**src/rtl/axi_wr_arbiter_pkg.sv**
```systemverilog
//------------------------------------------------------------------------------
// axi_wr_arbiter_pkg : AXI4 write-channel types and write-arbiter state type
// Revision: 1.0
//------------------------------------------------------------------------------
`default_nettype none

package axi_wr_arbiter_pkg;

    localparam int AXI_ID_W   = 4;
    localparam int AXI_ADDR_W = 32;
    localparam int AXI_DATA_W = 32;
    localparam int AXI_STRB_W = AXI_DATA_W / 8;

    typedef logic [AXI_ID_W-1:0]   axi_id_t;
    typedef logic [AXI_ADDR_W-1:0] axi_addr_t;
    typedef logic [AXI_DATA_W-1:0] axi_data_t;
    typedef logic [AXI_STRB_W-1:0] axi_strb_t;
    typedef logic [3:0]            axi_len_t;
    typedef logic [1:0]            axi_burst_t;
    typedef logic [1:0]            axi_resp_t;

    localparam axi_burst_t BURST_FIXED = 2'b00;
    localparam axi_burst_t BURST_INCR  = 2'b01;
    localparam axi_burst_t BURST_WRAP  = 2'b10;

    localparam axi_resp_t OKAY   = 2'b00;
    localparam axi_resp_t EXOKAY = 2'b01;
    localparam axi_resp_t SLVERR = 2'b10;
    localparam axi_resp_t DECERR = 2'b11;

    typedef enum logic [1:0] {
        IDLE = 2'd0,
        ADDR = 2'd1,
        DATA = 2'd2,
        RESP = 2'd3
    } axi_wr_arb_state_t;

endpackage

`default_nettype wire

```
**src/rtl/axi_wr_arbiter_rr_pick.sv**
```systemverilog
//------------------------------------------------------------------------------
// axi_rr_pick : combinational round-robin picker, lowest index at/after ptr
// Revision: 1.0
//------------------------------------------------------------------------------
`default_nettype none

module axi_rr_pick #(
    parameter int NUM_M = 2,
    parameter int IDX_W = $clog2(NUM_M)
) (
    input  logic [NUM_M-1:0] req_i,
    input  logic [IDX_W-1:0] rr_ptr_i,
    output logic [IDX_W-1:0] winner_o,
    output logic             any_o
);

    logic [IDX_W-1:0] w_idx;

    // Scan from the farthest offset down so the nearest requester overrides.
    always_comb begin
        winner_o = '0;
        w_idx    = '0;
        for (int i = NUM_M - 1; i >= 0; i--) begin
            w_idx = IDX_W'((int'(rr_ptr_i) + i) % NUM_M);
            if (req_i[w_idx]) begin
                winner_o = w_idx;
            end
        end
    end

    assign any_o = |req_i;

endmodule

`default_nettype wire

```
**src/rtl/axi_wr_arbiter.sv**
```systemverilog
//------------------------------------------------------------------------------
// axi_wr_arbiter : round-robin sharing of one AXI4 write slave among NUM_M masters
// Revision: 1.0
//------------------------------------------------------------------------------
`default_nettype none

module axi_wr_arbiter
    import axi_wr_arbiter_pkg::*;
#(
    parameter int NUM_M = 2,
    parameter int IDX_W = $clog2(NUM_M)
) (
    input  logic       aclk,
    input  logic       aresetn,
    input  logic       s_awvalid [NUM_M],
    output logic       s_awready [NUM_M],
    input  axi_id_t    s_awid    [NUM_M],
    input  axi_addr_t  s_awaddr  [NUM_M],
    input  axi_len_t   s_awlen   [NUM_M],
    input  logic [2:0] s_awsize  [NUM_M],
    input  axi_burst_t s_awburst [NUM_M],
    input  logic       s_wvalid  [NUM_M],
    output logic       s_wready  [NUM_M],
    input  logic       s_wlast   [NUM_M],
    input  axi_data_t  s_wdata   [NUM_M],
    input  axi_strb_t  s_wstrb   [NUM_M],
    output logic       s_bvalid  [NUM_M],
    input  logic       s_bready  [NUM_M],
    output axi_id_t    s_bid,
    output axi_resp_t  s_bresp,
    output logic       m_awvalid,
    input  logic       m_awready,
    output axi_id_t    m_awid,
    output axi_addr_t  m_awaddr,
    output axi_len_t   m_awlen,
    output logic [2:0] m_awsize,
    output axi_burst_t m_awburst,
    output logic       m_wvalid,
    input  logic       m_wready,
    output logic       m_wlast,
    output axi_data_t  m_wdata,
    output axi_strb_t  m_wstrb,
    input  logic       m_bvalid,
    output logic       m_bready,
    input  axi_id_t    m_bid,
    input  axi_resp_t  m_bresp,
    output logic [IDX_W-1:0] grant_o,
    output logic       busy_o,
    output logic       err_wlast_o,
    output logic       err_resp_o
);

    axi_wr_arb_state_t state_q, state_d;
    logic [IDX_W-1:0]  grant_q, grant_d;
    logic [IDX_W-1:0]  rr_ptr_q, rr_ptr_d;
    axi_len_t          beats_q, beats_d;
    logic              busy_q;
    logic              err_wlast_q, err_wlast_d;
    logic              err_resp_q, err_resp_d;

    logic [NUM_M-1:0]  w_req;
    logic [IDX_W-1:0]  w_winner;
    logic              w_any;
    logic              w_last_beat;

    always_comb begin
        w_req = '0;
        for (int i = 0; i < NUM_M; i++) begin
            w_req[i] = s_awvalid[i];
        end
    end

    axi_rr_pick #(
        .NUM_M (NUM_M),
        .IDX_W (IDX_W)
    ) u_rr_pick (
        .req_i    (w_req),
        .rr_ptr_i (rr_ptr_q),
        .winner_o (w_winner),
        .any_o    (w_any)
    );

    assign w_last_beat = (beats_q == '0);

    always_ff @(posedge aclk) begin
        if (!aresetn) begin
            state_q     <= IDLE;
            grant_q     <= '0;
            rr_ptr_q    <= '0;
            beats_q     <= '0;
            busy_q      <= 1'b0;
            err_wlast_q <= 1'b0;
            err_resp_q  <= 1'b0;
        end else begin
            state_q     <= state_d;
            grant_q     <= grant_d;
            rr_ptr_q    <= rr_ptr_d;
            beats_q     <= beats_d;
            busy_q      <= (state_d != IDLE);
            err_wlast_q <= err_wlast_d;
            err_resp_q  <= err_resp_d;
        end
    end

    always_comb begin
        state_d     = state_q;
        grant_d     = grant_q;
        rr_ptr_d    = rr_ptr_q;
        beats_d     = beats_q;
        err_wlast_d = 1'b0;
        err_resp_d  = 1'b0;

        for (int i = 0; i < NUM_M; i++) begin
            s_awready[i] = 1'b0;
            s_wready[i]  = 1'b0;
            s_bvalid[i]  = 1'b0;
        end
        s_bid     = m_bid;
        s_bresp   = m_bresp;
        m_awvalid = 1'b0;
        m_awid    = '0;
        m_awaddr  = '0;
        m_awlen   = '0;
        m_awsize  = '0;
        m_awburst = '0;
        m_wvalid  = 1'b0;
        m_wlast   = 1'b0;
        m_wdata   = '0;
        m_wstrb   = '0;
        m_bready  = 1'b0;

        case (state_q)
            IDLE: begin
                if (w_any) begin
                    grant_d = w_winner;
                    state_d = ADDR;
                end
            end
            ADDR: begin
                m_awvalid          = s_awvalid[grant_q];
                m_awid             = s_awid[grant_q];
                m_awaddr           = s_awaddr[grant_q];
                m_awlen            = s_awlen[grant_q];
                m_awsize           = s_awsize[grant_q];
                m_awburst          = s_awburst[grant_q];
                s_awready[grant_q] = m_awready;
                if (s_awvalid[grant_q] && m_awready) begin
                    beats_d = s_awlen[grant_q];
                    state_d = DATA;
                end
            end
            DATA: begin
                // Burst length comes from AWLEN alone; the master's WLAST is only audited.
                m_wvalid          = s_wvalid[grant_q];
                m_wdata           = s_wdata[grant_q];
                m_wstrb           = s_wstrb[grant_q];
                m_wlast           = w_last_beat;
                s_wready[grant_q] = m_wready;
                if (s_wvalid[grant_q] && m_wready) begin
                    err_wlast_d = (s_wlast[grant_q] != w_last_beat);
                    if (w_last_beat) begin
                        state_d = RESP;
                    end else begin
                        beats_d = beats_q - axi_len_t'(1);
                    end
                end
            end
            RESP: begin
                s_bvalid[grant_q] = m_bvalid;
                m_bready          = s_bready[grant_q];
                if (m_bvalid && s_bready[grant_q]) begin
                    err_resp_d = (m_bresp != OKAY);
                    rr_ptr_d   = (grant_q == IDX_W'(NUM_M - 1)) ? '0 : grant_q + IDX_W'(1);
                    state_d    = IDLE;
                end
            end
            default: begin
                state_d = IDLE;
            end
        endcase
    end

    assign grant_o     = grant_q;
    assign busy_o      = busy_q;
    assign err_wlast_o = err_wlast_q;
    assign err_resp_o  = err_resp_q;

endmodule

`default_nettype wire
```
**config.mk**
```make
export PLATFORM = asap7
export DESIGN_NAME = axi_wr_arbiter
export DESIGN_NICKNAME = d
export VERILOG_FILES = /design/src/rtl/axi_wr_arbiter_pkg.sv /design/src/rtl/axi_wr_arbiter_rr_pick.sv /design/src/rtl/axi_wr_arbiter.sv
export SDC_FILE = /design/constraint.sdc
export NUM_CORES = 1
export LEC_CHECK = 0
export BUFFER_PORTS_ARGS = -buffer_cell BUFx4_ASAP7_75t_R
export CAP_MARGIN = 0
export CORE_MARGIN = 3
export CORE_UTILIZATION = 35
export CORNER = BC
export CTS_CLUSTER_DIAMETER = 15
export DETAILED_ROUTE_END_ITERATION = 8
export PLACE_DENSITY = 0.8
export RECOVER_POWER = 100
export SYNTH_ARGS = -nofsm -noshare
export SYNTH_HDL_FRONTEND = slang
export SYNTH_SLANG_ARGS = --single-unit
```
**constraint.sdc**
```tcl
# times in ps, capacitances in fF
create_clock -name aclk -period 180 [get_ports aclk]
set_clock_uncertainty 20 [all_clocks]
set_input_delay 36 -clock aclk [delete_from_list [all_inputs] [get_ports aclk]]
set_output_delay 36 -clock aclk [all_outputs]
set_load 0.5 [all_outputs]
```
==> results.cfg, run 1 <==
[outcome]
status = finished, violations left
violations = setup timing

[synth]
post_synth.cell_area_avg_um2 = 0.0949
synth_compound_area_frac = 0.284
synthXorXnorAreaFrac = 0.00459
syn_area_um2 = 34.9
yosysWarnings = 1
ys_types = 27
synthTopCellsByArea = AND2x2 44%, AO21x1 22%, DFFHQNx1 9.2%
ys_top_cells_by_count = 175 x AND2x2, 89 x AO21x1, 33 x BUFx2
synth_nets = 549
yosys.area_share.adder = 0
ys_async_sr_fraction = 0
synth_top_area_frac = 0.439
synth_cells = 368
ys_seq_area_frac = 0.0919
synth_simple_gate_area_share = 0.517
synth_top_flop_cell = DFFHQNx1
yosysMostFrequentCell = AND2x2
ys_seq_elements = 11
yosys.area.top_type = AND2x2
synth_comb_area_leader = simple AND/OR/NAND/NOR gates

[worst_setup_path]
critPathSlowestCell = DFFHQNx2
worstSetupStartpoint = grant_o$_SDFFE_PN0P_
crit_chain = BUFx3, BUFx3, AND2x4, AO21x2, BUFx3, AND2x2, BUFx4
arrival_ps = 184
reg2reg_depth = 7
required_ps = 124
reg2reg_from = grant_o$_SDFFE_PN0P_
path_depth = 7
cp-end-kind = primary output
slowest_delay_ps = 45
crit_top_cell = BUFx3
crit_family = buffers and inverters
critPathKind = flip-flop to primary output
path_max_fanout = 3
start_kind = flip-flop
cp_num_buf_inv = 4

[placement]
dp_cells = 704
gp_congestion = 0.585
dp_hpwl_um = 1790
io_buffers = 273
pre_cts_ws_ps = -35.1

[clock_tree]
hold_buffers = 0
cts_buffers = 3
cts_tree = done
root_buffer = BUFx2
clk_pin_slew_ps = 18
h-tree-depth = 1
insertion_delay_ps = 32
cts_buffer_depth = 2
cts.sinks = 11

[pwr]
p_seq_frac = 0.137
p_sw_mw = 0.235
powerDensity_nw_per_um2 = 11700
power_frac_comb = 0.779
power.internal_mw = 0.554
clkPwrFrac = 0.084
netSwitchingFraction = 0.298
ir_worst_vdd_mv = 5.23
leakage_nw = 55.2

[global_routing]
gr-total-overflow = 0
grt_use_total = 0.0879
grt_pass1_vias = 4435
grt_pass1_wl_um = 2720
grt_max_degree = 56

[floorplan]
die_h_um = 16.0
core-area_um2 = 96.6
num_rows = 36
io_pins = 282
start_util = 0.361
die_w_um = 16.0
die_area_um2 = 256

[route]
wl_m4_um = 451
wl_m3_um = 671
m2Wirelength_um = 498
ant_nets = 0
drtIter0Drc = 143
wl_per_cell_um = 2.79
route.detailed.drc = 0
routed_wl_um = 2010
avgViaCountPerCell = 6.20
vias = 4460
first_pass_iters = 4

[min_path]
hold_depth = 2
min_path_type = primary input to flip-flop
hp-start = m_wready

[sta]
min_period_ps = 240
drv_slew = 0
setup_viol = 100
relSlewSlack = 0.892
max_freq_mhz = 4170
finalCritPeriodShare = 1.33
final_hold_viol_count = 0
grt_setup_unrepaired = yes
setup_slack_ps = -59.9
max_slew.worst_pin.slew_ps = 34.5

[final_layout]
final_nets = 829
multi_input_area_um2 = 28.6
stdcell_count = 719
regArea_um2 = 3.24
area_growth_syn_to_layout_pct = 93.1
fill_cells = 553
diodes = 0
drive_above_1_share = 0.801

[flow_run]
drv_cap = 0
sequential cells by signal, summed over array words and instances (netlist names):
register,count
busy_o,1
grant_o,1
state_q,2
err_wlast_o,1
beats_q,4
err_resp_o,1
rr_ptr_q,1
power groups by stage:
stage | Clock [mW] | Sequential, mW | Combinational [mW]
detailed placement | 0 | 0.113 | 0.584
floorplan | 0 | 0.110 | 0.324
finish | 0.0663 | 0.108 | 0.614
global placement | 0 | 0.113 | 0.579
CTS | 0.0641 | 0.108 | 0.604
global route | 0.0675 | 0.109 | 0.639
cell type report:
cell class	instances	area share
tap	72	0.0311
timing repair buffer	313	0.485
inverter	9	0.00735
sequential	11	0.0480
clock buffer	4	0.00433
multi-input combinational	310	0.425
per-layer routing:
| metal | global-route usage | part of all wire |
|---|---|---|
| M2 | 0.120 | 0.25 |
| M3 | 0.129 | 0.33 |
| M4 | 0.103 | 0.22 |
| M5 | 0.0979 | 0.19 |
| M6 | 0 | 0 |
| M7 | 0 | 0 |
worst paths after layout:
kind         slack, ps                      end
min reg2reg         30  beats_q[3]$_SDFFE_PN0P_
max                -60                m_awvalid
max reg2reg        -33  beats_q[2]$_SDFFE_PN0P_
min                  4   err_wlast_o$_SDFF_PN0_
through the flow:
| stage | area (um2) | util | total power [mW] | hold slack, ps | TNS [ps] |
|---|---|---|---|---|---|
| floorplan | 35.5 | - | 0.433 | 18.8 | -622 |
| global placement | 64.6 | 0.669 | 0.692 | 29.5 | -2745 |
| detailed placement | 64.6 | 0.669 | 0.697 | 30.6 | -2915 |
| CTS | 66.2 | 0.685 | 0.776 | 5.08 | -5063 |
| global route | 67.4 | 0.698 | 0.815 | 3.67 | -5822 |
| finish | 67.4 | 0.698 | 0.788 | 3.94 | -5281 |
layout by cell type, fill, tap and decap left out, drive strengths merged:
master	count
NAND2	3
OA21	6
AOI211	1
OA31	1
AND2	176
AND3	9
AOI21	4
OAI21	1
OR3	2
AND5	1
NOR2	4
DFFHQN	11
INV	9
BUF	317
OR2	3
OA211	1
XOR2	1
AND4	5
AOI221	1
AO21	90
AO32	1
kinds of logic (layout without fill, tap and decap cells):
kind of cell | after synthesis | in the layout
AO/OA/AOI/OAI | 106 | 106
buffers and inverters | 47 | 326
AND/OR/NAND/NOR | 203 | 203
flip-flops | 11 | 11
XOR/XNOR | 1 | 1
what timing repair did:
action,in CTS,in global routing
cloned,0,1
endpoints found under the setup margin,100,101
endpoints found under the hold margin,0,0
pin swaps,5,13
setup buffers,5,5
resized for setup,23,21
(Power assumes the default switching activity.)
==> run 2, diff against run 1 <==
Settings changed: SETUP_SLACK_MARGIN set to 50.0.
Clock period 180 ps to 210 ps, I/O delays scaled along.
==> run 2 against run 1 <==
The run still ends with setup timing unresolved. Utilization is 6.6 points higher. Register-to-register slack better by 7 ps. Total power is 4.6% lower. First-iteration DRC count is 50% lower. Global-route usage is 0.28 points higher. Sequential power shrank 12%. Critical path type unchanged. Critical endpoint is now m_awid[1].
==> results.cfg, run 2 (same netlist as run 1, synthesis figures left out) <==
[placement]
placed_area_um2 = 64.8
gp_congestion = 0.576
io_buffers = 273
dp_cells = 700
dp_hpwl_um = 1770

[pwr]
p_seq_frac = 0.127
clkPwrFrac = 0.073
power.internal_mw = 0.530
ir_worst_vdd_mv = 4.69
leakage_nw = 65.6
powerDensity_nw_per_um2 = 10200
p_sw_mw = 0.222
total_power_mw = 0.752
netSwitchingFraction = 0.295
power_frac_comb = 0.801

[final_layout]
diodes = 0
final_area_um2 = 73.8
stdcell_count = 727
drive_above_1_share = 0.800
multi_input_area_um2 = 30.3
final_util = 0.764
largest_reg_flops = 4
final_common_cell = BUFx4
top_register = beats_q
final_cell_mix = 209 x BUFx4, 140 x AND2x2, 89 x AO21x1
area_growth_syn_to_layout_pct = 112
regArea_um2 = 3.25
reg_top3 = beats_q (4), state_q (2)
fill_cells = 459
final_nets = 837

[worst_setup_path]
reg2reg_from = grant_o$_SDFFE_PN0P_
r2r_end = beats_q[2]$_SDFFE_PN0P_
reg2reg_depth = 9
required_ps = 148
cp-end-kind = primary output
slowest_delay_ps = 52
path_max_fanout = 56
start_kind = flip-flop
r2r_slack_ps = -26
crit_chain = BUFx12f, AND2x4, AO21x1, AND2x2, BUFx4
arrival_ps = 199
critPathKind = flip-flop to primary output
critPathSlowestCell = DFFHQNx2

[route]
drtIter0Drc = 72
ant_nets = 0
vias = 4497
wl_per_cell_um = 2.85
avgViaCountPerCell = 6.19
first_pass_iters = 4
route.detailed.drc = 0
routed_wl_um = 2070

[min_path]
hp-start = aresetn
holdPathEnd = beats_q[2]$_SDFFE_PN0P_
min_path_type = primary input to flip-flop
hold_depth = 2

[clock_tree]
cts.sinks = 11
cts_buffers = 3
root_buffer = BUFx2
hold_buffers = 0
cts_buffer_depth = 2
h-tree-depth = 1
clk_pin_slew_ps = 18
insertion_delay_ps = 31
cts_tree = done

[sta]
grt_setup_unrepaired = yes
max_slew.worst_pin.slew_ps = 72.6
finalCritPeriodShare = 1.24
max_freq_mhz = 3830
relSlewSlack = 0.773
drv_slew = 0
setup_slack_ps = -51.1
min_period_ps = 261
final_hold_viol_count = 0
setup_viol = 99

[global_routing]
grt_max_degree = 57
grt_pass1_wl_um = 2820
grt_use_total = 0.0906
gr-total-overflow = 0
grt_pass1_vias = 4533

[floorplan]
start_util = 0.361
die_h_um = 16.0
die_w_um = 16.0
io_pins = 282
die_area_um2 = 256
core-area_um2 = 96.6
num_rows = 36

[outcome]
status = finished, violations left
violations = setup timing

[flow_run]
drv_cap = 0
-- run 2: changes by cell type in the layout (fill, tap and decap cells not counted), sizes merged --
cell	delta
BUF	+7
INV	+1
-- run 2: layer usage --
| metal | part of all wire | up-vias | routed length (um) | global-route usage |
|---|---|---|---|---|
| M1 | - | 1767 | - | - |
| M2 | 0.25 | 2174 | 519 | 0.127 |
| M3 | 0.36 | 389 | 748 | 0.133 |
| M4 | 0.22 | 167 | 462 | 0.109 |
| M5 | 0.16 | 0 | 342 | 0.0947 |
| M6 | 0 | 0 | 0 | 0 |
| M7 | 0 | - | 0 | 0 |
-- run 2: critical path: cells and delay by family (launching register included) --
kind / cells / cell delay (ps)
compound gates: 1 / 15
buf+inv: 2 / 38
simple gates: 2 / 41
flops: 1 / 52
-- run 2: cell type report --
class,instances,share of cell area
clock buffers,4,0.00395
inverters,9,0.00810
multi-input cells,310,0.410
flip-flops and latches,11,0.0440
well taps,72,0.0284
repair buffers,320,0.504
repair inverters,1,0.00138
-- run 2: power by group through the flow --
stage	sequential [mW]	clock, mW	combinational, mW
6_report	0.0953	0.0547	0.602
5_1_grt	0.0956	0.0575	0.626
3_5_place_dp	0.0971	0	0.504
4_1_cts	0.0950	0.0543	0.553
3_3_place_gp	0.0968	0	0.500
2_1_floorplan	0.0940	0	0.286
-- run 2: how the worst max path moves through the flow --
| stage | startpoint | end | slack, ps | cells past startpoint |
|---|---|---|---|---|
| 6_report | grant_o$_SDFFE_PN0P_ | m_awid[1] | -51 | 5 |
| 5_1_grt | grant_o$_SDFFE_PN0P_ | m_wdata[9] | -57 | 5 |
| 4_1_cts | grant_o$_SDFFE_PN0P_ | m_wdata[15] | -37 | 5 |
| 3_5_place_dp | grant_o$_SDFFE_PN0P_ | m_awlen[0] | -6 | 6 |
| 3_3_place_gp | grant_o$_SDFFE_PN0P_ | m_bready | -4 | 6 |
| 2_1_floorplan | grant_o$_SDFFE_PN0P_ | m_awaddr[14] | 20 | 6 |
-- run 2: stage by stage --
stage	hold slack [ps]	TNS (ps)	setup WS [ps]
3_3_place_gp	29.2	-92.3	-4.32
5_1_grt	13.5	-4061	-57.4
4_1_cts	11.0	-2903	-36.6
2_1_floorplan	24.8	0	19.7
6_report	14.4	-3599	-51.1
3_5_place_dp	29.2	-142	-5.72
-- run 2: what timing repair did --
action	in CTS	in global routing
gates resized for setup	70	135
pin swaps	4	49
setup buffers	11	5
setup endpoints to repair	102	102
gates cloned	5	2
hold endpoints to repair	0	0
==> run 3, diff against run 2 <==
Settings changed: SYNTH_HIERARCHICAL set to 1, SYNTH_MINIMUM_KEEP_SIZE set to 0.
==> run 3 against run 2 <==
The run still ends with setup timing unresolved. Final area down 0.61%. Largest power group unchanged. First-iteration DRC count up 21%. Worst hold slack worse by 1.3 ps. Total power up 21%. Register-to-register slack better by 12 ps. Clock-buffer cell count unchanged. Combinational power up 25%.
==> results.cfg, run 3 <==
[worst_setup_path]
cp-end-kind = primary output
r2r_end = beats_q[1]$_SDFFE_PN0P_
critPathSlowestCell = DFFHQNx2
crit_chain = BUFx6f, BUFx12f, AND2x2, AO21x1, AND2x2, BUFx4
critPathKind = flip-flop to primary output
crit_top_cell = AND2x2
critPathCapture = m_wdata[14]
reg2reg_from = grant_o$_SDFFE_PN0P_
required_ps = 148
arrival_ps = 183
start_kind = flip-flop
worstSetupStartpoint = grant_o$_SDFFE_PN0P_
reg2reg_depth = 9
path_max_fanout = 19
r2r_slack_ps = -13
slowest_delay_ps = 47

[clock_tree]
cts_tree = done
h-tree-depth = 1
hold_buffers = 0
cts.sinks = 11
cts_buffer_depth = 2
cts_buffers = 3
clk_pin_slew_ps = 17
root_buffer = BUFx2
insertion_delay_ps = 31

[synth]
post_synth.cell_area_avg_um2 = 0.0934
synth_top_flop_cell = DFFHQNx1
ys_top_cells_by_count = 180 x AND2x2, 90 x AO21x1, 34 x BUFx2
ys_seq_elements = 11
yosysMostFrequentCell = AND2x2
ys_types = 28
synth_cells = 378
yosys.area.top_type = AND2x2
yosysWarnings = 33
ys_seq_area_frac = 0.0908
syn_area_um2 = 35.3
ys_async_sr_fraction = 0
synth_top_area_frac = 0.446
synth_nets = 559
synthTopCellsByArea = AND2x2 45%, AO21x1 22%, DFFHQNx1 9.1%

[sta]
max_freq_mhz = 4080
setup_viol = 96
relSlewSlack = 0.888
grt_setup_unrepaired = yes
final_hold_viol_count = 0
drv_slew = 0
setup_slack_ps = -34.9
min_period_ps = 245
max_slew.worst_pin.slew_ps = 36.0
finalCritPeriodShare = 1.17

[route]
vias = 4724
drtIter0Drc = 87
route.detailed.drc = 0
avgViaCountPerCell = 6.38
ant_nets = 0
wl_m4_um = 421
m2Wirelength_um = 642
wl_m3_um = 826
maxUsedRoutingLayer = M5
routed_wl_um = 2150
wl_per_cell_um = 2.90
first_pass_iters = 2

[min_path]
min_path_type = primary input to flip-flop
hold_depth = 2

[final_layout]
top_register = beats_q
final_cell_mix = 251 x BUFx4, 151 x AND2x2, 87 x AO21x1
reg_top3 = beats_q (4), state_q (2)
final_util = 0.756
diodes = 0
final_common_cell = BUFx4
largest_reg_flops = 4
final_nets = 851
stdcell_count = 741
area_growth_syn_to_layout_pct = 108
drive_above_1_share = 0.803

[placement]
pre_cts_ws_ps = -15.1
gp_congestion = 0.544
dp_hpwl_um = 1770
dp_cells = 704
io_buffers = 273

[global_routing]
gr-total-overflow = 0
grt_use_total = 0.0923
grt_pass1_vias = 4420
grt_pass1_wl_um = 2900
grt_max_degree = 29

[pwr]
p_sw_mw = 0.289
powerDensity_nw_per_um2 = 12400
power_frac_comb = 0.828
ir_worst_vdd_mv = 4.23
leakage_nw = 63.1
clkPwrFrac = 0.060
p_seq_frac = 0.112
power.internal_mw = 0.621
netSwitchingFraction = 0.317

[floorplan]
io_pins = 282
die_area_um2 = 257
die_w_um = 16.0
start_util = 0.364
num_rows = 36
die_h_um = 16.0
core-area_um2 = 97.1

[outcome]
violations = setup timing
status = finished, violations left

[flow_run]
drv_cap = 0
run 3: cell count changes after synthesis, sizes merged, moves of 2 or more:
cell   before  now
OA21        6    3
OR4         0    3
AND2      176  180
OA211       1    3
AO32        1    3
AO21       90   92
INV         9   13
OR3         2    0
run 3: power groups by stage:
stage / Sequential (mW) / Combinational (mW) / Clock (mW)
2_1_floorplan: 0.0999 / 0.428 / 0
3_3_place_gp: 0.104 / 0.616 / 0
3_5_place_dp: 0.105 / 0.621 / 0
4_1_cts: 0.102 / 0.703 / 0.0542
5_1_grt: 0.102 / 0.781 / 0.0584
6_report: 0.102 / 0.754 / 0.0544
run 3: critical path: cells and delay by family, from the launching register on:
| family | cells | cell delay [ps] |
|---|---|---|
| buffers and inverters | 3 | 54 |
| AND/OR/NAND/NOR | 2 | 31 |
| flip-flops | 1 | 47 |
| AO/OA/AOI/OAI | 1 | 16 |
run 3: per-layer routing:
metal | vias to the layer above | global-route usage
M1 | 1813 | -
M2 | 2291 | 0.160
M7 | - | 0
M4 | 165 | 0.0852
M3 | 455 | 0.155
M5 | 0 | 0.0614
M6 | 0 | 0
run 3: cell type report:
class	instances	area, um2
clock buffers	4	0.292
inverters	13	0.787
well taps	72	2.10
repair buffers	319	35.6
fillers	513	23.7
flip-flops and latches	11	3.25
multi-input cells	320	31.1
repair inverters	2	0.219
run 3: worst min-delay path by stage:
| stage | from | to |
|---|---|---|
| floorplan | aresetn | state_q[0]$_SDFF_PN0_ |
| global placement | beats_q[3]$_SDFFE_PN0P_ | beats_q[3]$_SDFFE_PN0P_ |
| detailed placement | beats_q[3]$_SDFFE_PN0P_ | beats_q[3]$_SDFFE_PN0P_ |
| CTS | aresetn | err_wlast_o$_SDFF_PN0_ |
| global route | aresetn | err_wlast_o$_SDFF_PN0_ |
| finish | aresetn | err_wlast_o$_SDFF_PN0_ |
run 3: timing repair:
item                                    CTS  global route
endpoints found under the hold margin     0             0
pin swaps                                17            11
gates resized for setup                  70            58
cloned                                    7             2
setup buffers                            20             4
endpoints found under the setup margin  102           104
run 3: metrics by stage:
stage          cell area (um2)  hold WS (ps)  power [mW]  setup TNS (ps)
3_3_place_gp              65.2          29.4       0.721           -81.9
5_1_grt                   73.4          11.8       0.942           -3279
6_report                  73.4          13.1       0.910           -2674
2_1_floorplan             38.4          27.9       0.528               0
4_1_cts                   70.5          12.6       0.859           -2519
3_5_place_dp              65.2          29.5       0.726            -172
run 3: kinds of logic after synthesis:
logic type / share of synthesized area
AND/OR/NAND/NOR: 0.521
buffers and inverters: 0.0983
XOR/XNOR: 0.00454
AO/OA/AOI/OAI: 0.285
flip-flops: 0.0908
